Note: the PDK is modified. The flow below ran on IHP SG13G2 with a modified .lib file, in which the cells' delays, pin capacitances and power were randomly rescaled. The results are therefore not those of the original IHP SG13G2. The other PDK files (.lef, .gds, wire RC) are unchanged.

### src/rtl/tcam_mp_pkg.sv
// Shared definitions for the multi-port ternary CAM.
//   tcam_aw     : address width for a given entry count (minimum 1 bit)
//   match_res_t : per-channel match result {hit, multi, addr}; addr is sized
//                 for the largest supported table (256 entries) and narrowed
//                 by the user.
package tcam_mp_pkg;

  localparam int ADDR_MAX_W = 8;

  function automatic int tcam_aw(input int items);
    return (items > 1) ? $clog2(items) : 1;
  endfunction

  typedef struct packed {
    logic                  hit;
    logic                  multi;
    logic [ADDR_MAX_W-1:0] addr;
  } match_res_t;

endpackage

### src/rtl/tcam_mp_prio_enc.sv
// Combinational priority encoder for one match channel.
//   vec   : per-entry hit vector (ITEMS bits)
//   idx   : lowest set index, 0 when vec is empty
//   any   : at least one bit set
//   multi : two or more bits set
module tcam_mp_prio_enc
  import tcam_mp_pkg::*;
#(
  parameter int ITEMS = 16,
  localparam int AW = tcam_aw(ITEMS)
) (
  input  logic [ITEMS-1:0] vec,
  output logic [AW-1:0]    idx,
  output logic             any,
  output logic             multi
);

  always_comb begin
    idx   = '0;
    any   = 1'b0;
    multi = 1'b0;
    // Scan downwards so the last assignment wins with the lowest index.
    for (int i = ITEMS - 1; i >= 0; i--) begin
      if (vec[i]) idx = AW'(i);
    end
    // A second hit after any earlier one means popcount >= 2.
    for (int i = 0; i < ITEMS; i++) begin
      multi = multi | (any & vec[i]);
      any   = any | vec[i];
    end
  end

endmodule

### src/rtl/tcam_mp.sv
// Register-based ternary CAM with per-entry valid bits, MATCH_PORTS
// independent lookup channels, entry erase and flash clear.
//   CLK/RST               : clock, asynchronous active-high reset
//   WRITE_*               : install (WRITE_VALID=1) or erase (0) one entry
//   CLEAR_EN              : invalidate all entries (a same-cycle write wins for its address)
//   READ_*                : read back data/mask/valid, latency 1+OUTPUT_READ_REGS
//   MATCH_DATA/MATCH_EN   : per-channel keys and requests
//   MATCH_OUT_*           : per-channel hit/multi/lowest-address, latency 2
//   *_RDY                 : high whenever out of reset; no back-pressure
module tcam_mp
  import tcam_mp_pkg::*;
#(
  parameter int DATA_WIDTH         = 16,
  parameter int ITEMS              = 16,
  parameter int MATCH_PORTS        = 2,
  parameter bit WRITE_BEFORE_MATCH = 1'b0,
  parameter bit OUTPUT_READ_REGS   = 1'b1,
  localparam int AW = tcam_aw(ITEMS)
) (
  input  logic                            CLK,
  input  logic                            RST,
  input  logic [AW-1:0]                   WRITE_ADDR,
  input  logic [DATA_WIDTH-1:0]           WRITE_DATA,
  input  logic [DATA_WIDTH-1:0]           WRITE_MASK,
  input  logic                            WRITE_VALID,
  input  logic                            WRITE_EN,
  output logic                            WRITE_RDY,
  input  logic                            CLEAR_EN,
  input  logic [AW-1:0]                   READ_ADDR,
  input  logic                            READ_EN,
  output logic                            READ_RDY,
  output logic [DATA_WIDTH-1:0]           READ_DATA,
  output logic [DATA_WIDTH-1:0]           READ_MASK,
  output logic                            READ_VALID,
  output logic                            READ_DATA_VLD,
  input  logic [MATCH_PORTS*DATA_WIDTH-1:0] MATCH_DATA,
  input  logic [MATCH_PORTS-1:0]          MATCH_EN,
  output logic                            MATCH_RDY,
  output logic [MATCH_PORTS-1:0]          MATCH_OUT_HIT,
  output logic [MATCH_PORTS-1:0]          MATCH_OUT_MULTI,
  output logic [MATCH_PORTS*AW-1:0]       MATCH_OUT_ADDR,
  output logic [MATCH_PORTS-1:0]          MATCH_OUT_VLD
);

  logic rdy;
  assign rdy       = ~RST;
  assign WRITE_RDY = rdy;
  assign READ_RDY  = rdy;
  assign MATCH_RDY = rdy;

  logic [DATA_WIDTH-1:0] data_q [ITEMS];
  logic [DATA_WIDTH-1:0] mask_q [ITEMS];
  logic [ITEMS-1:0]      valid_q, valid_nxt;
  logic                  wr, wr_set;

  assign wr     = WRITE_EN & rdy;
  assign wr_set = wr & WRITE_VALID;

  always_comb begin
    valid_nxt = (CLEAR_EN && rdy) ? '0 : valid_q;
    if (wr) valid_nxt[WRITE_ADDR] = WRITE_VALID;
  end

  always_ff @(posedge CLK or posedge RST) begin
    if (RST) valid_q <= '0;
    else     valid_q <= valid_nxt;
  end

  // Erase leaves data/mask untouched so they stay readable.
  always_ff @(posedge CLK) begin
    if (wr_set) begin
      data_q[WRITE_ADDR] <= WRITE_DATA;
      mask_q[WRITE_ADDR] <= WRITE_MASK;
    end
  end

  // Table as seen by matches this cycle: either the registered state or the
  // state being written now.
  logic [DATA_WIDTH-1:0] view_data [ITEMS];
  logic [DATA_WIDTH-1:0] view_mask [ITEMS];
  logic [ITEMS-1:0]      view_valid;

  always_comb begin
    view_valid = WRITE_BEFORE_MATCH ? valid_nxt : valid_q;
    for (int i = 0; i < ITEMS; i++) begin
      view_data[i] = data_q[i];
      view_mask[i] = mask_q[i];
      if (WRITE_BEFORE_MATCH && wr_set && (WRITE_ADDR == AW'(i))) begin
        view_data[i] = WRITE_DATA;
        view_mask[i] = WRITE_MASK;
      end
    end
  end

  logic [ITEMS-1:0] hit_vec [MATCH_PORTS];

  always_comb begin
    for (int c = 0; c < MATCH_PORTS; c++) begin
      hit_vec[c] = '0;
      for (int i = 0; i < ITEMS; i++) begin
        hit_vec[c][i] = view_valid[i] &&
          (((MATCH_DATA[c*DATA_WIDTH +: DATA_WIDTH] ^ view_data[i]) & view_mask[i]) == '0);
      end
    end
  end

  // ---- stage 1: per-channel hit vectors ----
  logic [ITEMS-1:0]       hit_p1 [MATCH_PORTS];
  logic [MATCH_PORTS-1:0] vld_p1;

  always_ff @(posedge CLK or posedge RST) begin
    if (RST) vld_p1 <= '0;
    else     vld_p1 <= MATCH_EN;
  end

  always_ff @(posedge CLK) begin
    for (int c = 0; c < MATCH_PORTS; c++) hit_p1[c] <= hit_vec[c];
  end

  logic [AW-1:0]          enc_idx [MATCH_PORTS];
  logic [MATCH_PORTS-1:0] enc_any, enc_multi;

  for (genvar c = 0; c < MATCH_PORTS; c++) begin : g_enc
    tcam_mp_prio_enc #(.ITEMS(ITEMS)) u_enc (
      .vec   (hit_p1[c]),
      .idx   (enc_idx[c]),
      .any   (enc_any[c]),
      .multi (enc_multi[c])
    );
  end

  // ---- stage 2: encoded results ----
  match_res_t             res_p2 [MATCH_PORTS];
  logic [MATCH_PORTS-1:0] vld_p2;

  always_ff @(posedge CLK or posedge RST) begin
    if (RST) begin
      vld_p2 <= '0;
      for (int c = 0; c < MATCH_PORTS; c++) res_p2[c] <= '0;
    end else begin
      vld_p2 <= vld_p1;
      for (int c = 0; c < MATCH_PORTS; c++) begin
        if (vld_p1[c]) begin
          res_p2[c].hit   <= enc_any[c];
          res_p2[c].multi <= enc_multi[c];
          res_p2[c].addr  <= ADDR_MAX_W'(enc_idx[c]);
        end
      end
    end
  end

  logic unused_addr_bits;

  always_comb begin
    unused_addr_bits = 1'b0;
    for (int c = 0; c < MATCH_PORTS; c++) begin
      MATCH_OUT_HIT[c]             = res_p2[c].hit;
      MATCH_OUT_MULTI[c]           = res_p2[c].multi;
      MATCH_OUT_ADDR[c*AW +: AW]   = res_p2[c].addr[AW-1:0];
      unused_addr_bits             = unused_addr_bits ^ (^res_p2[c].addr);
    end
  end
  assign MATCH_OUT_VLD = vld_p2;

  // ---- read stage 1: registered table contents ----
  logic [DATA_WIDTH-1:0] rd_data_p1, rd_mask_p1;
  logic                  rd_valid_p1, rd_vld_p1;

  always_ff @(posedge CLK or posedge RST) begin
    if (RST) begin
      rd_vld_p1   <= 1'b0;
      rd_data_p1  <= '0;
      rd_mask_p1  <= '0;
      rd_valid_p1 <= 1'b0;
    end else begin
      rd_vld_p1 <= READ_EN;
      if (READ_EN) begin
        rd_data_p1  <= data_q[READ_ADDR];
        rd_mask_p1  <= mask_q[READ_ADDR];
        rd_valid_p1 <= valid_q[READ_ADDR];
      end
    end
  end

  if (OUTPUT_READ_REGS) begin : g_rd_reg
    // ---- read stage 2: optional output register ----
    logic [DATA_WIDTH-1:0] rd_data_p2, rd_mask_p2;
    logic                  rd_valid_p2, rd_vld_p2;

    always_ff @(posedge CLK or posedge RST) begin
      if (RST) begin
        rd_vld_p2   <= 1'b0;
        rd_data_p2  <= '0;
        rd_mask_p2  <= '0;
        rd_valid_p2 <= 1'b0;
      end else begin
        rd_vld_p2 <= rd_vld_p1;
        if (rd_vld_p1) begin
          rd_data_p2  <= rd_data_p1;
          rd_mask_p2  <= rd_mask_p1;
          rd_valid_p2 <= rd_valid_p1;
        end
      end
    end

    assign READ_DATA     = rd_data_p2;
    assign READ_MASK     = rd_mask_p2;
    assign READ_VALID    = rd_valid_p2;
    assign READ_DATA_VLD = rd_vld_p2;
  end else begin : g_rd_direct
    assign READ_DATA     = rd_data_p1;
    assign READ_MASK     = rd_mask_p1;
    assign READ_VALID    = rd_valid_p1;
    assign READ_DATA_VLD = rd_vld_p1;
  end

endmodule

### config.mk
export PLATFORM = ihp-sg13g2
export DESIGN_NAME = tcam_mp
export DESIGN_NICKNAME = d
export VERILOG_FILES = /design/src/rtl/tcam_mp_pkg.sv /design/src/rtl/tcam_mp_prio_enc.sv /design/src/rtl/tcam_mp.sv
export SDC_FILE = /design/constraint.sdc
export NUM_CORES = 1
export LEC_CHECK = 0
export BUFFER_PORTS_ARGS = -buffer_cell sg13g2_buf_4
export CAP_MARGIN = 20
export CORE_ASPECT_RATIO = 2
export CORE_MARGIN = 20
export CORE_UTILIZATION = 58
export CTS_CLUSTER_DIAMETER = 40
export DETAILED_ROUTE_END_ITERATION = 10
export GPL_ROUTABILITY_DRIVEN = 1
export LIB_FILES = /design/modified/sg13g2_stdcell_typ_1p20V_25C.lib
export PLACE_DENSITY = 0.82
export RECOVER_POWER = 50
export REMOVE_ABC_BUFFERS = 1
export SYNTH_ARGS = -nofsm -noshare
export SYNTH_HDL_FRONTEND = slang
export SYNTH_SLANG_ARGS = --single-unit
### constraint.sdc
create_clock -name CLK -period 2.95 [get_ports CLK]
set_input_delay 0.1475 -clock CLK [delete_from_list [all_inputs] [get_ports CLK]]
set_output_delay 0.1475 -clock CLK [all_outputs]
set_load 0.02 [all_outputs]
### ihp-sg13g2_excerpts/config.mk
# Some lines of ihp-sg13g2/config.mk
# A value set with ?= is a default, which the design's own settings replace.
export DONT_USE_CELLS += \
sg13g2_lgcp_1 \
sg13g2_sighold \
sg13g2_slgcp_1 \
sg13g2_dfrbp_2
export MIN_ROUTING_LAYER    ?= Metal2
export MAX_ROUTING_LAYER    ?= Metal5
### ihp-sg13g2_excerpts/tech.lef
# Some lines of ihp-sg13g2/lef/sg13g2_tech.lef
LAYER Metal2
  TYPE ROUTING ;
  DIRECTION VERTICAL ;
  PITCH 0.48 ;
  WIDTH 0.20 ;
END Metal2
LAYER Metal3
  TYPE ROUTING ;
  DIRECTION HORIZONTAL ;
  PITCH 0.42 ;
  WIDTH 0.20 ;
END Metal3
LAYER Metal4
  TYPE ROUTING ;
  DIRECTION VERTICAL ;
  PITCH 0.48 ;
  WIDTH 0.20 ;
END Metal4
LAYER Metal5
  TYPE ROUTING ;
  DIRECTION HORIZONTAL ;
  PITCH 0.42 ;
  WIDTH 0.20 ;
END Metal5
# Some lines of ihp-sg13g2/lef/sg13g2_stdcell.lef
SITE CoreSite
  CLASS CORE ;
  SIZE 0.48 BY 3.78 ;
END CoreSite
### ihp-sg13g2_excerpts/setRC.tcl
# Some lines of ihp-sg13g2/setRC.tcl
# Resistance in kohm and capacitance in pF, per um of wire. Final timing uses extracted values instead.
set_layer_rc -layer Metal2 -resistance 2.53519E-03 -capacitance 1.69121E-04
set_layer_rc -layer Metal3 -resistance 1.54329E-03 -capacitance 1.82832E-04
set_layer_rc -layer Metal4 -resistance 6.31424E-04 -capacitance 1.66454E-04
set_layer_rc -layer Metal5 -resistance 6.84051E-04 -capacitance 8.57431E-05
set_wire_rc -signal -resistance 2.07259E-03 -capacitance 1.73072E-04
set_wire_rc -clock -resistance 2.48603E-03 -capacitance 1.44812E-04
### ihp-sg13g2_excerpts/modified/cells.lib
/* Modified .lib (not the original IHP SG13G2 values) */
/* An excerpt, not the whole library; the values are the modified ones that the flow read. Cells:
   for some kinds of gate, the type with the most instances after synthesis (run 1). Some cells of
   the worst setup path after synthesis (run 1) are included. Delay tables are given for some arcs
   of that path, cut to the rows and columns near its slews and loads. Of an arc's conditions, only
   those that set its delay on the path are kept. Further tables are examples, with their first few
   index points only. Everything else is left out. */
/* /design/modified/sg13g2_stdcell_typ_1p20V_25C.lib (modified) */
library (sg13g2_stdcell_typ_1p20V_25C) {
  delay_model : table_lookup;
  capacitive_load_unit (1,pf);
  leakage_power_unit : "1pW";
  time_unit : "1ns";
  voltage_unit : "1V";
  nom_voltage : 1.2;
  power_lut_template (POWER_7x7ds1) {
    variable_1 : input_transition_time;
    variable_2 : total_output_net_capacitance;
  }
  lu_table_template (TIMING_DELAY_7x7ds1) {
    variable_1 : input_net_transition;
    variable_2 : total_output_net_capacitance;
  }
  power_lut_template (passive_POWER_7x1ds1) {
    variable_1 : input_transition_time;
  }
  cell (sg13g2_a22oi_1) {
    area : 10.8486;
    cell_leakage_power : 293.005;
    pin (Y) {
      direction : "output";
      function : "!((A1*A2)+(B1*B2))";
      timing () {
        related_pin : "A1";
        timing_sense : negative_unate;
        timing_type : combinational;
        cell_rise (TIMING_DELAY_7x7ds1) {
          index_1 ("0.0186, 0.0966");
          index_2 ("0.001, 0.0234, 0.039");
          values ( \
            "0.0562383, 0.192972, 0.286771", \
            "0.0853091, 0.22761, 0.321797" \
          );
        }
      }
    }
    pin (A1) {
      direction : "input";
      capacitance : 0.00245185;
    }
    pin (A2) {
      direction : "input";
      capacitance : 0.0024456;
    }
    pin (B1) {
      direction : "input";
      capacitance : 0.00239992;
    }
    pin (B2) {
      direction : "input";
      capacitance : 0.00238216;
    }
  }
  cell (sg13g2_and2_1) {
    area : 9.072;
    cell_leakage_power : 198.158;
    pin (X) {
      direction : "output";
      function : "(A*B)";
      timing () {
        related_pin : "B";
        timing_sense : positive_unate;
        timing_type : combinational;
        cell_fall (TIMING_DELAY_7x7ds1) {
          index_1 ("0.0186, 0.0966");
          index_2 ("0.001, 0.0234, 0.039");
          values ( \
            "0.0761916, 0.146277, 0.189742", \
            "0.120734, 0.192221, 0.235865" \
          );
        }
      }
    }
    pin (A) {
      direction : "input";
      capacitance : 0.00233916;
    }
    pin (B) {
      direction : "input";
      capacitance : 0.00233323;
    }
  }
  cell (sg13g2_buf_1) {
    area : 7.2576;
    cell_leakage_power : 135.69;
    pin (X) {
      direction : "output";
      function : "A";
      timing () {
        related_pin : "A";
        timing_sense : positive_unate;
        timing_type : combinational;
        cell_fall (TIMING_DELAY_7x7ds1) {
          index_1 ("0.0186, 0.0966, 0.174, 0.3294, 0.6408");
          index_2 ("0.001, 0.0234");
          values ( \
            "0.0432126, 0.0884706", \
            "0.0700947, 0.116552", \
            "0.0864452, 0.13404", \
            "0.108835, 0.159563", \
            "0.138309, 0.194563" \
          );
        }
      }
    }
    pin (A) {
      direction : "input";
      capacitance : 0.00208232;
    }
  }
  cell (sg13g2_dfrbpq_1) {
    area : 48.9888;
    cell_leakage_power : 964.875;
    pin (Q) {
      direction : "output";
      function : "IQ";
      timing () {
        related_pin : "CLK";
        timing_sense : non_unate;
        timing_type : rising_edge;
        cell_rise (TIMING_DELAY_7x7ds1) {
          index_1 ("0.0186, 0.0966");
          index_2 ("0.001, 0.0234");
          values ( \
            "0.239157, 0.338981", \
            "0.296641, 0.397344" \
          );
        }
      }
    }
    pin (CLK) {
      direction : "input";
      capacitance : 0.00185569;
      internal_power () {
        rise_power (passive_POWER_7x1ds1) {
          index_1 ("0.0186, 0.0966");
          values ( \
            "0.0119305, 0.0115133" \
          );
        }
      }
    }
    pin (D) {
      direction : "input";
      capacitance : 0.000951145;
    }
    pin (RESET_B) {
      direction : "input";
      capacitance : 0.00340806;
    }
    ff (IQ,IQN) {
      clear : "RESET_B'";
      clocked_on : "CLK";
      next_state : "D";
    }
  }
  cell (sg13g2_inv_1) {
    area : 5.4432;
    cell_leakage_power : 70.5636;
    pin (Y) {
      direction : "output";
      function : "!(A)";
      timing () {
        related_pin : "A";
        timing_sense : negative_unate;
        timing_type : combinational;
        cell_rise (TIMING_DELAY_7x7ds1) {
          index_1 ("0.0186, 0.0966, 0.174");
          index_2 ("0.108, 0.18, 0.3");
          values ( \
            "0.478357, 0.777259, 1.27424", \
            "0.545172, 0.845322, 1.34132", \
            "0.608783, 0.907378, 1.40493" \
          );
        }
      }
    }
    pin (A) {
      direction : "input";
      capacitance : 0.00295347;
    }
  }
  cell (sg13g2_mux2_1) {
    area : 18.144;
    cell_leakage_power : 261.119;
    pin (X) {
      direction : "output";
      function : "(!S*A0)+(S*A1)";
      timing () {
        related_pin : "A0";
        timing_sense : positive_unate;
        timing_type : combinational;
        cell_rise (TIMING_DELAY_7x7ds1) {
          index_1 ("0.0186, 0.0966, 0.174");
          index_2 ("0.001, 0.0234");
          values ( \
            "0.0785401, 0.148746", \
            "0.113845, 0.184382", \
            "0.13787, 0.209294" \
          );
        }
      }
      internal_power () {
        related_pin : "S";
        rise_power (POWER_7x7ds1) {
          index_1 ("0.0186, 0.0966, 0.174");
          index_2 ("0.001, 0.0234, 0.039");
          values ( \
            "0.0157936, 0.0164558, 0.0165037", \
            "0.0156346, 0.0162633, 0.0163649", \
            "0.0155804, 0.0160858, 0.016193" \
          );
        }
      }
    }
    pin (A0) {
      direction : "input";
      capacitance : 0.00269713;
    }
    pin (A1) {
      direction : "input";
      capacitance : 0.00279807;
    }
    pin (S) {
      direction : "input";
      capacitance : 0.0048988;
    }
  }
  cell (sg13g2_nand2b_1) {
    area : 9.072;
    pin (Y) {
      direction : "output";
      function : "!(!A_N*B)";
      timing () {
        related_pin : "B";
        timing_sense : negative_unate;
        timing_type : combinational;
        cell_fall (TIMING_DELAY_7x7ds1) {
          index_1 ("0.0186, 0.0966");
          index_2 ("0.001, 0.0234, 0.039");
          values ( \
            "0.0499691, 0.174908, 0.25933", \
            "0.0807432, 0.221715, 0.307358" \
          );
        }
      }
    }
    pin (A_N) {
      direction : "input";
      capacitance : 0.00156953;
    }
    pin (B) {
      direction : "input";
      capacitance : 0.00211776;
    }
  }
  cell (sg13g2_nand4_1) {
    area : 10.8864;
    cell_leakage_power : 152.009;
    pin (Y) {
      direction : "output";
      function : "!(A*B*C*D)";
    }
    pin (A) {
      direction : "input";
      capacitance : 0.00200972;
    }
    pin (B) {
      direction : "input";
      capacitance : 0.00210724;
    }
    pin (C) {
      direction : "input";
      capacitance : 0.00212035;
    }
    pin (D) {
      direction : "input";
      capacitance : 0.00209954;
    }
  }
  cell (sg13g2_nor3_1) {
    area : 9.072;
    cell_leakage_power : 108.396;
    pin (Y) {
      direction : "output";
      function : "!(A+B+C)";
      timing () {
        related_pin : "A";
        timing_sense : negative_unate;
        timing_type : combinational;
        cell_rise (TIMING_DELAY_7x7ds1) {
          index_1 ("0.0186, 0.0966");
          index_2 ("0.001, 0.0234");
          values ( \
            "0.0736959, 0.264578", \
            "0.0982464, 0.290865" \
          );
        }
      }
    }
    pin (A) {
      direction : "input";
      capacitance : 0.00313142;
    }
    pin (B) {
      direction : "input";
      capacitance : 0.00314315;
    }
    pin (C) {
      direction : "input";
      capacitance : 0.00301471;
    }
  }
  cell (sg13g2_o21ai_1) {
    area : 9.072;
    cell_leakage_power : 212.755;
    pin (Y) {
      direction : "output";
      function : "!((A1+A2)*B1)";
      timing () {
        related_pin : "B1";
        timing_sense : negative_unate;
        timing_type : combinational;
        when : "(!A1 * A2)";
        cell_rise (TIMING_DELAY_7x7ds1) {
          index_1 ("0.0186, 0.0966");
          index_2 ("0.001, 0.0234, 0.039");
          values ( \
            "0.0233281, 0.0924381, 0.138974", \
            "0.0444929, 0.131058, 0.178606" \
          );
        }
      }
    }
    pin (A1) {
      direction : "input";
      capacitance : 0.00330412;
    }
    pin (A2) {
      direction : "input";
      capacitance : 0.00327379;
    }
    pin (B1) {
      direction : "input";
      capacitance : 0.00314544;
    }
  }
  cell (sg13g2_or2_1) {
    area : 9.072;
    cell_leakage_power : 151.661;
    pin (X) {
      direction : "output";
      function : "(A+B)";
      timing () {
        related_pin : "A";
        timing_sense : positive_unate;
        timing_type : combinational;
        cell_rise (TIMING_DELAY_7x7ds1) {
          index_1 ("0.0186, 0.0966, 0.174");
          index_2 ("0.001, 0.0234, 0.039");
          values ( \
            "0.0873684, 0.189629, 0.25695", \
            "0.144972, 0.248043, 0.315447", \
            "0.18212, 0.286539, 0.353879" \
          );
        }
      }
    }
    pin (A) {
      direction : "input";
      capacitance : 0.00202437;
    }
    pin (B) {
      direction : "input";
      capacitance : 0.00188364;
    }
  }
  cell (sg13g2_tiehi) {
    area : 7.2576;
    cell_leakage_power : 58.6468;
    pin (L_HI) {
      direction : "output";
      function : "1";
    }
  }
  cell (sg13g2_xor2_1) {
    area : 14.5152;
    cell_leakage_power : 328.974;
    pin (X) {
      direction : "output";
      function : "(A^B)";
      timing () {
        related_pin : "A";
        timing_sense : non_unate;
        timing_type : combinational;
        cell_rise (TIMING_DELAY_7x7ds1) {
          index_1 ("0.0186, 0.0966, 0.174");
          index_2 ("0.001, 0.0234");
          values ( \
            "0.0922001, 0.299347", \
            "0.137123, 0.351314", \
            "0.164614, 0.395059" \
          );
        }
      }
      internal_power () {
        related_pin : "B";
        rise_power (POWER_7x7ds1) {
          index_1 ("0.0186, 0.0966");
          index_2 ("0.001, 0.0234");
          values ( \
            "0.0101675, 0.00956842", \
            "0.00917041, 0.00909098" \
          );
        }
      }
    }
    pin (A) {
      direction : "input";
      capacitance : 0.00482603;
    }
    pin (B) {
      direction : "input";
      capacitance : 0.00431391;
    }
  }
}
# results with the modified .lib
# [Yosys cells after proc, flatten, opt, wreduce, memory -nomap -nowiden]
# Memories as Yosys holds them, arrays and structs flattened. A register that Yosys moved wholly into a read port is not among the register bits.
# Index checks and enable logic that the tools add are counted.
[totals] ram_bits=544 output_inout_bits=51 regBits=68 n_memories=3
[classes] bitwise_logic=155 n_reduce_logical=66 mux=41 n_lt_le_gt_ge=3
[memory_table] memory="data_q" words=16 word_bits=16 read_ports=17 rd_ports_with_merged_regs=1 wr=1 line_no="tcam_mp.sv:51" rtl="logic [DATA_WIDTH-1:0] data_q [ITEMS];"
[memory_table] memory="mask_q" words=16 word_bits=16 read_ports=17 rd_ports_with_merged_regs=1 wr=1 line_no="tcam_mp.sv:52" rtl="logic [DATA_WIDTH-1:0] mask_q [ITEMS];"
[memory_table] memory="hit_p1" words=2 word_bits=16 read_ports=2 rd_ports_with_merged_regs=0 wr=2 line_no="tcam_mp.sv:108" rtl="logic [ITEMS-1:0] hit_p1 [MATCH_PORTS];"
[op_table] op="$and 16x16->16" count=32
[op_table] op="$logic_not 16->1" count=32
[op_table] op="$xor 16x16->16" count=32
[op_table] op="$mux 4" count=32
[op_table] op="$or 1x1->1" count=58
[op_table] op="$logic_and 1x1->1" count=34
[op_table] op="$and 1x1->1" count=32
[op_table] op="$mux 16" count=2
[op_table] op="$bwmux 16" count=1
[op_table] op="$lt 4x5->1 const B" count=2
[op_table] op="$bmux 1 s4" count=1
[op_table] op="$demux 1 s4" count=1
[op_table] op="$ge 4x1->1 const B" count=1
[op_table] op="$mux 1" count=4
[op_table] op="$not 1->1" count=1

# [Longest topological paths before layout]
# Gate-level depths: netlist (run 1).
# An unclocked memory read counts as a cell.
[logic_depth] depth_word=17 depth_mapped=8 ltp_nobuf=5

# [Hierarchy]
# Synthesis (run 1) repeated with hierarchy kept, for this count alone.
[unflattened] hier_cells=3556 area_unflattened_um2=69836.4
[modules_own_cells] module="tcam_mp" area_each_um2=68722.4 cells_per_inst=3434 n_inst=1
[modules_own_cells] module="tcam_mp_prio_enc" area_each_um2=557.0 cells_per_inst=61 n_inst=2

# [Worst setup path after synthesis (run 1)]
# OpenSTA, ideal clock, no wires.
[synth_path] path_kind="input -> register" start="input port RST" end="register valid_q[14]" setup_slack_ps=373 setup_ps=188 cell_stages=7 t_arrival_ps=2389 cell_sequence="inv_1 > nand2_1 > buf_1 > buf_1 > and2_1 > o21ai_1 > nand2b_1"
[synth_via] elab_chain_cells=5
[synth_rtl] element="start, declared" line_no="tcam_mp.sv:21" rtl="input logic RST,"
[synth_rtl] element="$not 1->1 *" line_no="tcam_mp.sv:46" rtl="assign rdy = ~RST;"
[synth_rtl] element="$logic_and 1x1->1" line_no="tcam_mp.sv:60" rtl="valid_nxt = (CLEAR_EN && rdy) ? '0 : valid_q;"
[synth_rtl] element="$mux 16" line_no="tcam_mp.sv:60"
[synth_rtl] element="$bwmux 16" line_no="tcam_mp.sv:61" rtl="if (wr) valid_nxt[WRITE_ADDR] = WRITE_VALID;"
[synth_rtl] element="$mux 16 *" line_no="tcam_mp.sv:61"
[synth_rtl] element="net valid_nxt[14]" line_no="tcam_mp.sv:53" rtl="logic [ITEMS-1:0] valid_q, valid_nxt;"
[synth_rtl] element="end signal, assigned" line_no="tcam_mp.sv:66" rtl="else valid_q <= valid_nxt;"
[synth_rtl] element="end, declared" line_no="tcam_mp.sv:53"
# The timed path passes the listed nets; every way through them passes the cells marked *.
# A chain may end at the register's enable or synchronous reset.

# [Cells and area after synthesis (run 1), for the excerpt's cell types]
[synth_cell_usage] cell="dfrbpq_1" count=644 area_um2=31548.8
[synth_cell_usage] cell="mux2_1" count=600 area_um2=10886.4
[synth_cell_usage] cell="xor2_1" count=480 area_um2=6967.3
[synth_cell_usage] cell="buf_1" count=412 area_um2=2990.1
[synth_cell_usage] cell="a22oi_1" count=260 area_um2=2820.6
[synth_cell_usage] cell="o21ai_1" count=114 area_um2=1034.2
[synth_cell_usage] cell="inv_1" count=82 area_um2=446.3
[synth_cell_usage] cell="nand4_1" count=70 area_um2=762.0
[synth_cell_usage] cell="nor3_1" count=40 area_um2=362.9
[synth_cell_usage] cell="nand2b_1" count=21 area_um2=190.5
[synth_cell_usage] cell="and2_1" count=17 area_um2=154.2
[synth_cell_usage] cell="or2_1" count=11 area_um2=99.8
[synth_cell_usage] cell="tiehi" count=1 area_um2=7.3
[synth_cell_usage] cell="types not in the excerpt (24)" count=464 area_um2=8879.7
[synth_cell_usage] cell="all cells" count=3216 area_um2=67150.2

# [Cell delays on the worst setup path before layout (run 1)]
# OpenSTA, ideal clock, no wires.
[synth_launch] path_kind="input -> register" port_arrival_ns=0.1475
[synth_path_arcs] cell="inv_1" arc="A to Y" edges="fall to rise" input_slew_ns=0.0000 output_load_pF=0.3677 cell_delay_ns=1.5389 out_arrival_ns=1.6864
[synth_path_arcs] cell="nand2_1" arc="A to Y" edges="rise to fall" input_slew_ns=2.2257 output_load_pF=0.0021 cell_delay_ns=0.2633 out_arrival_ns=1.9497
[synth_path_arcs] cell="buf_1" arc="A to X" edges="fall to fall" input_slew_ns=0.2955 output_load_pF=0.0158 cell_delay_ns=0.1369 out_arrival_ns=2.0866
[synth_path_arcs] cell="buf_1" arc="A to X" edges="fall to fall" input_slew_ns=0.0522 output_load_pF=0.0218 cell_delay_ns=0.0973 out_arrival_ns=2.1839
[synth_path_arcs] cell="and2_1" arc="B to X" edges="fall to fall" input_slew_ns=0.0618 output_load_pF=0.0031 cell_delay_ns=0.1074 out_arrival_ns=2.2912
[synth_path_arcs] cell="o21ai_1" arc="B1 to Y" edges="fall to rise" input_slew_ns=0.0278 output_load_pF=0.0022 cell_delay_ns=0.0296 out_arrival_ns=2.3209
[synth_path_arcs] cell="nand2b_1" arc="B to Y" edges="rise to fall" input_slew_ns=0.0649 output_load_pF=0.0010 cell_delay_ns=0.0680 out_arrival_ns=2.3889
[synth_capture] t_arrival_ns=2.3889 required_time_ns=2.7618 setup_slack_ns=0.3729

# results with the modified .lib
==> out/metrics.csv, run 1 <==
metric,value,unit
taps,0,
ant_nets,0,
p_switching,5.29,mW
final_common_cell,dfrbpq_1,
cts-root-buf,buf_16,
cp_slowest_stage_delay,0.53,ns
min_period,2.12,ns
drive_above_1_share,6.23,%
ys_warn_count,1,
cts_tree,done,
violations,fanout limit,
max_slew.worst_pin.slew,0.903,ns
ys_ff_latch,644,
die_width,281,µm
cts_sinks,644,
fin_area,0.0758,mm²
grt_max_degree,17,
critPathArrivalTime,2.04,ns
antenna_found_initial,0,
combPwrFrac,12.9,%
maxSlewHeadroom,64.0,%
path_buf_inv,0,
worst_path_max_delay_cell,nand4_1,
holdPathEnd,mask_q[14][11]$_DFFE_PP_,
r2r_cells,4,
setup_viol,0,
vdd_drop_max,9.62,mV
clkLatencyLatePin,0.27,ns
crit_family,simple AND/OR/NAND/NOR gates,
dpl_cell_area,0.0705,mm²
dp_hpwl,159000,µm
fin_util,66.3,%
ios,131,
criticalPathCategory,flip-flop to flip-flop,
rsz0062_at_grt,false,
htreeDepth,4,
setup_slack,0.830,ns
row_count,126,
grt_overflow,0,
syn_avg_cell_area,20.9,µm²
portBuffers,130,
power_frac_clock,40.6,%
total_leakage_power,3430,nW
drv_slew,0,
vias,28900,
path_cells,xor2_1 -> a22oi_1 -> nand4_1 -> nor3_1,
seqPwrFrac,46.5,%
critPathLaunch,data_q[2][13]$_DFFE_PP_,
route.detailed.drc,0,
power.internal,28.2,mW
holdPathStages,2,
crit_fanout,4,
dieHeight,521,µm
cts_resized,0,
p_sw_share,15.8,%
routed_wl,195000,µm
post-place-ws,0.789,ns
post_drt_wl_per_cell,51.0,µm
layout.nets,3865,
fmax,472,MHz
grt_pass1_wl,262000,µm
initial_core_util,58.8,%
yosys_most_used_dff,dfrbpq_1,
maxCapViolCount,0,
gp_congestion,0.678,
syn_area,0.0672,mm²
core,0.114,mm²
drv_fanout,1,
grt.total_usage,17.1,%
clk_pin_slew,0.02,ns
cts-buffers-inserted,109,
dr.pass1.iters,5,
min_period_over_period,71.9,%
first_iter_violations,3382,
grt_pass1_vias,26700,
yosysSeqAreaShare,47.0,%
cp.required,2.87,ns
endpoint_kind,flip-flop,
diodes,0,
layout_common_cells,"dfrbpq_1, mux2_1, tiehi, xor2_1, buf_1",
ff2ff_setup_slack,0.83,ns
regToRegEndpoint,hit_p1[0][18]$_DFF_P_,
p_per_area,441,mW/mm²
ys_types,37,
fill_cells,5157,
timing.rr.start,data_q[2][13]$_DFFE_PP_,
vias_per_cell,7.55,
clock-skew-final,0.0132,ns
fp.dieArea,0.146,mm²
hold_class,primary input to flip-flop,
crit_cells,4,
hp-start,WRITE_MASK[11],
max-clock-path-buffers,3,
final_hold_viol_count,0,
worst_setup_path_start_kind,flip-flop,
outcome,finished with violations,
synth_cells,3216,
area.growth.synth_to_final,12.9,%
-- per-stage QoR --
step	power (mW)	hold slack, ns	cells	setup TNS [ns]
2_1_floorplan	17.8	0.197	3209	-6.87
3_3_place_gp	19.8	0.248	3664	0
3_5_place_dp	19.9	0.249	3664	0
4_1_cts	33.3	0.00139	3816	0
5_1_grt	33.9	0.000726	3821	0
6_report	33.4	0.0914	3821	0
-- Yosys cell counts (2+ instances only) --
library cell,n,area (µm²)
nand4_1,70,762
nand2b_1,21,191
buf_4,37,537
nor3_1,40,363
xnor2_1,32,464
nor4_2,3,65.3
or4_1,3,43.5
nor4_1,5,54.4
dfrbpq_1,644,31500
nor2_1,32,232
o21ai_1,114,1030
nor2b_1,8,72.6
a221oi_1,3,43.5
a21oi_1,19,172
mux4_1,132,5030
inv_1,82,446
buf_1,412,2990
xor2_1,480,6970
mux2_1,600,10900
nor3_2,2,32.7
nand3b_1,4,50.8
buf_8,29,684
nor2_2,2,21.8
a21o_1,3,38.1
nand3_1,10,90.7
and2_1,17,154
buf_2,70,635
buf_16,2,90.7
or2_1,11,99.8
nand2_1,63,457
a22oi_1,260,2820
-- how the worst max path moves through the flow --
stage	endpoint	slack [ns]
after global routing	mask_q[4][10]$_DFFE_PP_	0.80
final	hit_p1[0][18]$_DFF_P_	0.83
after global placement	mask_q[0][4]$_DFFE_PP_	0.80
after floorplan	valid_q[13]$_DFF_PP0_	-0.47
after detailed placement	data_q[0][4]$_DFFE_PP_	0.79
after CTS	hit_p1[0][18]$_DFF_P_	0.92
-- state kept, by name, summed over array words and instances, names as in the netlist, 8 cells and up --
register	count
data_q	256
mask_q	256
hit_p1	32
READ_DATA	16
READ_MASK	16
rd_data_p1	16
rd_mask_p1	16
valid_q	16
MATCH_OUT_ADDR	8
-- power groups by stage --
| stage | clock network [mW] | registers, mW | logic (mW) |
|---|---|---|---|
| after global routing | 13.9 | 15.6 | 4.48 |
| after CTS | 13.5 | 15.5 | 4.35 |
| final | 13.6 | 15.5 | 4.32 |
| after global placement | 0 | 15.5 | 4.26 |
| after detailed placement | 0 | 15.6 | 4.30 |
| after floorplan | 0 | 15.0 | 2.74 |
-- logic make-up (layout without fill, tap and decap cells) --
| group | Yosys count | count (layout) | share of synthesized area (%) |
|---|---|---|---|
| other | 1 | 544 | 0.0108 |
| flip-flops | 644 | 644 | 47.0 |
| XOR/XNOR | 512 | 512 | 11.1 |
| AO/OA/AOI/OAI | 399 | 399 | 6.12 |
| multiplexers | 732 | 732 | 23.7 |
| AND/OR/NAND/NOR | 296 | 296 | 4.10 |
| buffers and inverters | 632 | 694 | 8.02 |
-- layer usage --
metal   wire [µm]  vias to the layer above  part of all wire [%]  track usage (%)
Metal4      38300                      107                    20             7.81
Metal1          -                    12400                     -                -
Metal5        720                        -                  0.37          0.00714
Metal2      87500                    13800                    45             41.9
Metal3      68300                     2527                    35             21.2
-- layout make-up --
cell class              count  area (µm²)  area share [%]
tie cells                 544        3950            5.21
repair buffers            465        4070            5.37
inverters                  82         446           0.589
flip-flops and latches    644       31500            41.6
multi-input cells        1939       30200            39.9
clock buffers             137        5500            7.25
clock inverters            10        79.8           0.105
-- what timing repair did --
action	in CTS	in global routing
hold buffers	5	5
setup buffers	0	0
endpoints found under the hold margin	5	8
Power figures use the tool's default switching activity.
==> run 2, diff against run 1 <==
--- a/config.mk
+++ b/config.mk
@@ -5,6 +5,7 @@
 export SDC_FILE = /design/constraint.sdc
 export NUM_CORES = 1
 export LEC_CHECK = 0
+export ABC_AREA = 1
 export BUFFER_PORTS_ARGS = -buffer_cell sg13g2_buf_4
 export CAP_MARGIN = 20
 export CORE_ASPECT_RATIO = 2
==> constraint.sdc (replaced) <==
create_clock -name CLK -period 2.2 [get_ports CLK]
set_input_delay 0.11 -clock CLK [delete_from_list [all_inputs] [get_ports CLK]]
set_output_delay 0.11 -clock CLK [all_outputs]
set_load 0.02 [all_outputs]
# results with the modified .lib
==> run 2 against run 1 <==
Against the previous run:
- the run still ends with fanout limit unresolved
- first-iteration DRC count increased by 60%
- setup slack got worse by 0.66 ns
- critical path type unchanged
- clock skew increased by 0.0093 ns
- maximum frequency increased by 4.7%
- final area increased by 5.8%
- critical path depth increased by 3
- sequential cell count unchanged
- final cell count increased by 54%
- combinational power increased by 35%
- utilization increased by 0.76 points
- synthesized area increased by 4.1%
==> out/metrics.csv, run 2 <==
metric,value,unit
outcome,finished with violations,
violations,fanout limit,
portBuffers,130,
grt_max_degree,17,
first_iter_violations,5407,
yosys.area.top_type_share,45.1,%
tns,0,ns
row_count,129,
crit_fanout,5,
final_hold_viol_count,0,
gp_congestion,0.632,
vdd_drop_max,29.7,mV
fmax,494,MHz
clk_pin_slew,0.02,ns
synth_area_leaders,"dfrbpq_1, o21ai_1, a21oi_1",
wl_metal4,59900,µm
multi_input_area,0.0301,mm²
diodes,0,
fill_cells,5975,
die_width,286,µm
setup_viol,0,
synth_common_cells,"o21ai_1, a21oi_1, dfrbpq_1",
fp.dieArea,0.152,mm²
grt_pass1_vias,35800,
yosysSeqAreaShare,45.1,%
rsz0062_at_grt,false,
layout.nets,5929,
drv_slew,0,
dr.pass1.iters,6,
grt_overflow,0,
cts-root-buf,buf_16,
routed_wl,224000,µm
area.growth.synth_to_final,14.7,%
yosysTopAreaCell,dfrbpq_1,
vias_per_cell,7.15,
layout_common_cells,"o21ai_1, a21oi_1, dfrbpq_1, buf_1, nand2_1",
ios,131,
synth_cells,5146,
place_inst,5706,
max-clock-path-buffers,3,
ys_types,37,
r2r_cells,7,
clkLatencyLatePin,0.28,ns
core,0.120,mm²
dp_hpwl,186000,µm
total_leakage_power,3570,nW
hold_class,primary input to flip-flop,
htreeDepth,4,
holdPathStages,3,
ff2ff_setup_slack,0.17,ns
maxSlewHeadroom,74.0,%
maxCapViolCount,0,
syn_avg_cell_area,13.6,µm²
yosys_most_used_dff,dfrbpq_1,
worst_setup_path_start_kind,flip-flop,
clock-skew-final,0.0226,ns
critPathArrivalTime,2.03,ns
ant_nets,0,
ys_ff_latch,644,
dieHeight,531,µm
final_common_cell,o21ai_1,
antenna_found_initial,1,
syn_area,0.0699,mm²
endpoint_kind,flip-flop,
drv_fanout,1,
yosysMostFrequentCell,o21ai_1,
post_drt_wl_per_cell,38.2,µm
p_per_area,554,mW/mm²
cp.required,2.20,ns
vias,42100,
initial_core_util,58.5,%
wl_metal3,72700,µm
wl_metal2,90900,µm
grt.total_usage,18.9,%
criticalPathCategory,flip-flop to flip-flop,
min_period_over_period,92.1,%
drive_above_1_share,4.81,%
taps,0,
regArea,0.0315,mm²
stdcell_count,5883,
reg.largest.list,"data_q (256), mask_q (256), hit_p1 (32)",
grt_pass1_wl,307000,µm
route.detailed.drc,0,
max_slew.worst_pin.slew,0.653,ns
cts_setup_buffers,0,
cts_tree,done,
highest_layer,Metal5,
min_period,2.03,ns
cts-buffers-inserted,109,
ys_warn_count,1,
cts_sinks,644,
-- run 2: worst paths after layout --
check | start | to
max | data_q[1][3]$_DFFE_PP_ | hit_p1[0][1]$_DFF_P_
min | WRITE_DATA[1] | data_q[8][1]$_DFFE_PP_
max reg2reg | data_q[1][3]$_DFFE_PP_ | hit_p1[0][1]$_DFF_P_
min reg2reg | READ_DATA[11]$_DFFE_PP0P_ | READ_DATA[11]$_DFFE_PP0P_
max in group asynchronous | RST | rd_data_p1[7]$_DFFE_PP0P_
min in group asynchronous | RST | READ_MASK[8]$_DFFE_PP0P_
-- run 2: routing by layer --
metal,GRT usage [%],vias up
Metal5,0,-
Metal4,12.5,210
Metal3,21.1,4013
Metal2,46.1,19300
Metal1,-,18600
-- run 2: metrics by stage --
stage / setup slack [ns] / area [µm²] / hold slack, ns / utilization [%] / power (mW)
finish: 0.175 / 80200 / 0.0499 / 67.1 / 44.5
global route: 0.0124 / 80200 / 0.0242 / 67.1 / 45.2
CTS: 0.127 / 80600 / 0.000415 / 67.4 / 44.2
global placement: 0.0232 / 74700 / 0.211 / 62.4 / 26.1
detailed placement: 0.0413 / 74700 / 0.212 / 62.4 / 26.2
floorplan: -1.96 / 68200 / 0.159 / - / 23.3
-- run 2: final cells by class --
cell class,count,area share (%)
flip-flops and latches,644,39.3
tie cells,544,4.92
repair buffers,745,8.08
inverters,469,3.24
clock inverters,11,0.127
multi-input cells,3336,37.6
clock buffers,134,6.75
-- run 2: critical path: stages, from the launching register on --
cell,delay [ns]
dfrbpq_1,0.26
inv_1,0.17
a21oi_1,0.11
o21ai_1,0.08
nand4_1,0.34
nor4_2,0.15
nand4_1,0.41
nor4_2,0.24
-- run 2: cells by family (layout without fill, tap and decap cells) --
group / after synthesis / count (layout) / synth area share (%)
xor+xnor: 86 / 86 / 1.79
flops: 644 / 644 / 45.1
compound gates: 2090 / 2090 / 27.8
mux: 22 / 22 / 0.571
buf+inv: 1165 / 1359 / 11.8
simple gates: 1138 / 1138 / 12.9
other cells: 1 / 544 / 0.0104
-- run 2: report_power, final --
part	switching, mW	total [mW]	internal, mW
combinational	3.42	5.84	2.42
sequential	1.16	20.5	19.4
clock	3.40	18.1	14.7
-- run 2: timing repair --
action	4_1_cts	5_1_grt
hold buffers	23	9
endpoints found under the hold margin	41	26
endpoints found under the setup margin	0	1
gates resized for setup	0	3
==> run 3, diff against run 2 <==
--- a/config.mk
+++ b/config.mk
@@ -15,9 +15,9 @@
 export DETAILED_ROUTE_END_ITERATION = 10
 export GPL_ROUTABILITY_DRIVEN = 1
 export LIB_FILES = /design/modified/sg13g2_stdcell_typ_1p20V_25C.lib
-export PLACE_DENSITY = 0.82
+export PLACE_DENSITY = 0.81
 export RECOVER_POWER = 50
-export REMOVE_ABC_BUFFERS = 1
 export SYNTH_ARGS = -nofsm -noshare
 export SYNTH_HDL_FRONTEND = slang
+export SYNTH_HIERARCHICAL = 1
 export SYNTH_SLANG_ARGS = --single-unit
# results with the modified .lib
==> run 3 against run 2 <==
Against the previous run:
- the flow still finishes with violations (fanout limit)
- final cell count up 1.8%
- global-route usage down 1.7 points
- synthesized area up 8.1%
- setup slack better by 0.20 ns
- critical path depth unchanged
- largest power group unchanged
- clock skew down 0.00062 ns
- highest routed layer unchanged
- worst hold slack better by 0.0021 ns
- sequential power about the same
- wire length down 1.7%
- largest cell class is now multi-input gates
- synthesized cell count up 3.8%
==> out/metrics.csv, run 3 <==
metric,value,unit
vias,42000,
crit_family,simple AND/OR/NAND/NOR gates,
hold_class,primary input to flip-flop,
yosysMostFrequentCell,o21ai_1,
total_power,44.4,mW
final_common_cell,o21ai_1,
reg.largest.list,"data_q (256), mask_q (256), hit_p1 (32)",
diodes,0,
cts_setup_buffers,0,
syn_area,0.0756,mm²
critPathArrivalTime,1.91,ns
wl_metal4,49900,µm
core,0.129,mm²
layout.nets,6041,
routed_wl,221000,µm
worst_path_max_delay_cell,dfrbpq_1,
path_cells,a21oi_1 -> o21ai_1 -> o21ai_1 -> nor2_1 -> nand2_1 -> nor3_1 -> buf_1,
timing.rr.start,data_q[2][5]$_DFFE_PP_,
clock-skew-final,0.0220,ns
grt_max_degree,17,
fin_util,63.4,%
fill_cells,6716,
drv_fanout,1,
outcome,finished with violations,
initial_core_util,58.5,%
area.growth.synth_to_final,8.24,%
ys_ff_latch,644,
max-clock-path-buffers,3,
yosys.area.top_type_share,41.7,%
rsz0062_at_grt,false,
grt_pass1_wl,307000,µm
htreeDepth,4,
highest_layer,Metal5,
synth_cells,5339,
clk_pin_slew,0.02,ns
ys_types,33,
total_leakage_power,4070,nW
ys_warn_count,5,
layout_common_cells,"o21ai_1, a21oi_1, dfrbpq_1, buf_1, tiehi",
crit_fanout,6,
violations,fanout limit,
antenna_found_initial,0,
cpMostUsedCell,o21ai_1,
holdBufCountCts,27,
ios,131,
endpoint_kind,flip-flop,
cp_slowest_stage_delay,0.38,ns
synth_area_leaders,"dfrbpq_1, o21ai_1, a21oi_1",
wl_metal3,78200,µm
critPathLaunch,data_q[2][5]$_DFFE_PP_,
worst_setup_path_start_kind,flip-flop,
dieHeight,551,µm
post_drt_wl_per_cell,36.9,µm
max_slew.worst_pin.slew,0.680,ns
cp.required,2.28,ns
yosys_most_used_dff,dfrbpq_1,
vias_per_cell,7.02,
taps,0,
portBuffers,130,
synth_common_cells,"o21ai_1, a21oi_1, dfrbpq_1",
cts-root-buf,buf_16,
fmax,547,MHz
drive_above_1_share,9.80,%
min_period_over_period,83.1,%
cts-buffers-inserted,107,
clkLatencyLatePin,0.28,ns
yosysTopAreaCell,dfrbpq_1,
first_iter_violations,5243,
min_period,1.83,ns
route.detailed.drc,0,
path_buf_inv,1,
dr.pass1.iters,6,
final_hold_viol_count,0,
die_width,295,µm
grt_pass1_vias,36600,
wl_metal2,92000,µm
dp_hpwl,180000,µm
row_count,134,
drv_slew,0,
cts_resized,0,
ant_nets,0,
fp.dieArea,0.163,mm²
criticalPathCategory,flip-flop to flip-flop,
tns,0,ns
cts_sinks,644,
gp_congestion,0.687,
yosysSeqAreaShare,41.7,%
maxCapViolCount,0,
cts_tree,done,
p_per_area,542,mW/mm²
setup_viol,0,
grt_overflow,0,
hp-start,WRITE_MASK[8],
grt.total_usage,17.3,%
maxSlewHeadroom,72.9,%
vdd_drop_max,15.9,mV
syn_avg_cell_area,14.2,µm²
==> run 3: final cells by class <==
class                      count  area (µm²)  area share (%)
timing repair buffer         710        6060            7.41
tie                          544        3950            4.83
inverter                     424        2450            2.99
multi-input combinational   3530       32400            39.6
sequential                   644       31500            38.6
clock buffer                 128        5320            6.50
clock inverter                10        87.1           0.106
==> run 3: metrics by stage <==
| stage | setup slack [ns] | cell area (µm²) | cells | hold WS [ns] |
|---|---|---|---|---|
| 5_1_grt | 0.268 | 81800 | 5990 | 0.0132 |
| 6_report | 0.371 | 81800 | 5990 | 0.0520 |
| 3_5_place_dp | 0.406 | 76800 | 5825 | 0.212 |
| 4_1_cts | 0.451 | 82600 | 5990 | 0.00407 |
| 2_1_floorplan | 0.753 | 79500 | 5882 | 0.159 |
| 3_3_place_gp | 0.439 | 76800 | 5825 | 0.211 |
==> run 3: path summary, 6_finish.rpt <==
kind | to | slack (ns) | cells past startpoint
max | hit_p1[0][18]$_DFF_P_ | 0.37 | 7
min | mask_q[4][8]$_DFFE_PP_ | 0.05 | 3
max reg2reg | hit_p1[0][18]$_DFF_P_ | 0.37 | 7
min reg2reg | rd_mask_p1[12]$_DFFE_PP0P_ | 0.41 | 2
max in group asynchronous | rd_mask_p1[15]$_DFFE_PP0P_ | 0.99 | 6
min in group asynchronous | rd_data_p1[3]$_DFFE_PP0P_ | 0.51 | 3
==> run 3: where the power goes <==
group,internal (mW),switching (mW)
registers,19.4,1.33
logic,2.52,3.30
clock network,14.4,3.34
==> run 3: cell families (layout without fill, tap and decap cells) <==
logic type                Yosys count  in the layout  share of synthesized area (%)
other                               1            544                        0.00960
muxes                              45             45                           1.08
DFF                               644            644                           41.7
AOI/OAI and AO/OA                2008           2008                           25.1
and+or+nand+nor                  1407           1407                           15.8
buffers and inverters            1164           1272                           14.9
xor gates and xnor gates           70             70                           1.34
==> run 3: routing by layer <==
layer,vias to the layer above,global-route usage [%]
Metal1,18800,-
Metal2,19200,42.5
Metal3,3865,21.2
Metal4,159,8.65
Metal5,-,0
==> run 3: tightest hold or removal path, stage by stage <==
cell     delay [ns]
buf_4          0.06
nand2_2        0.05
o21ai_1        0.03
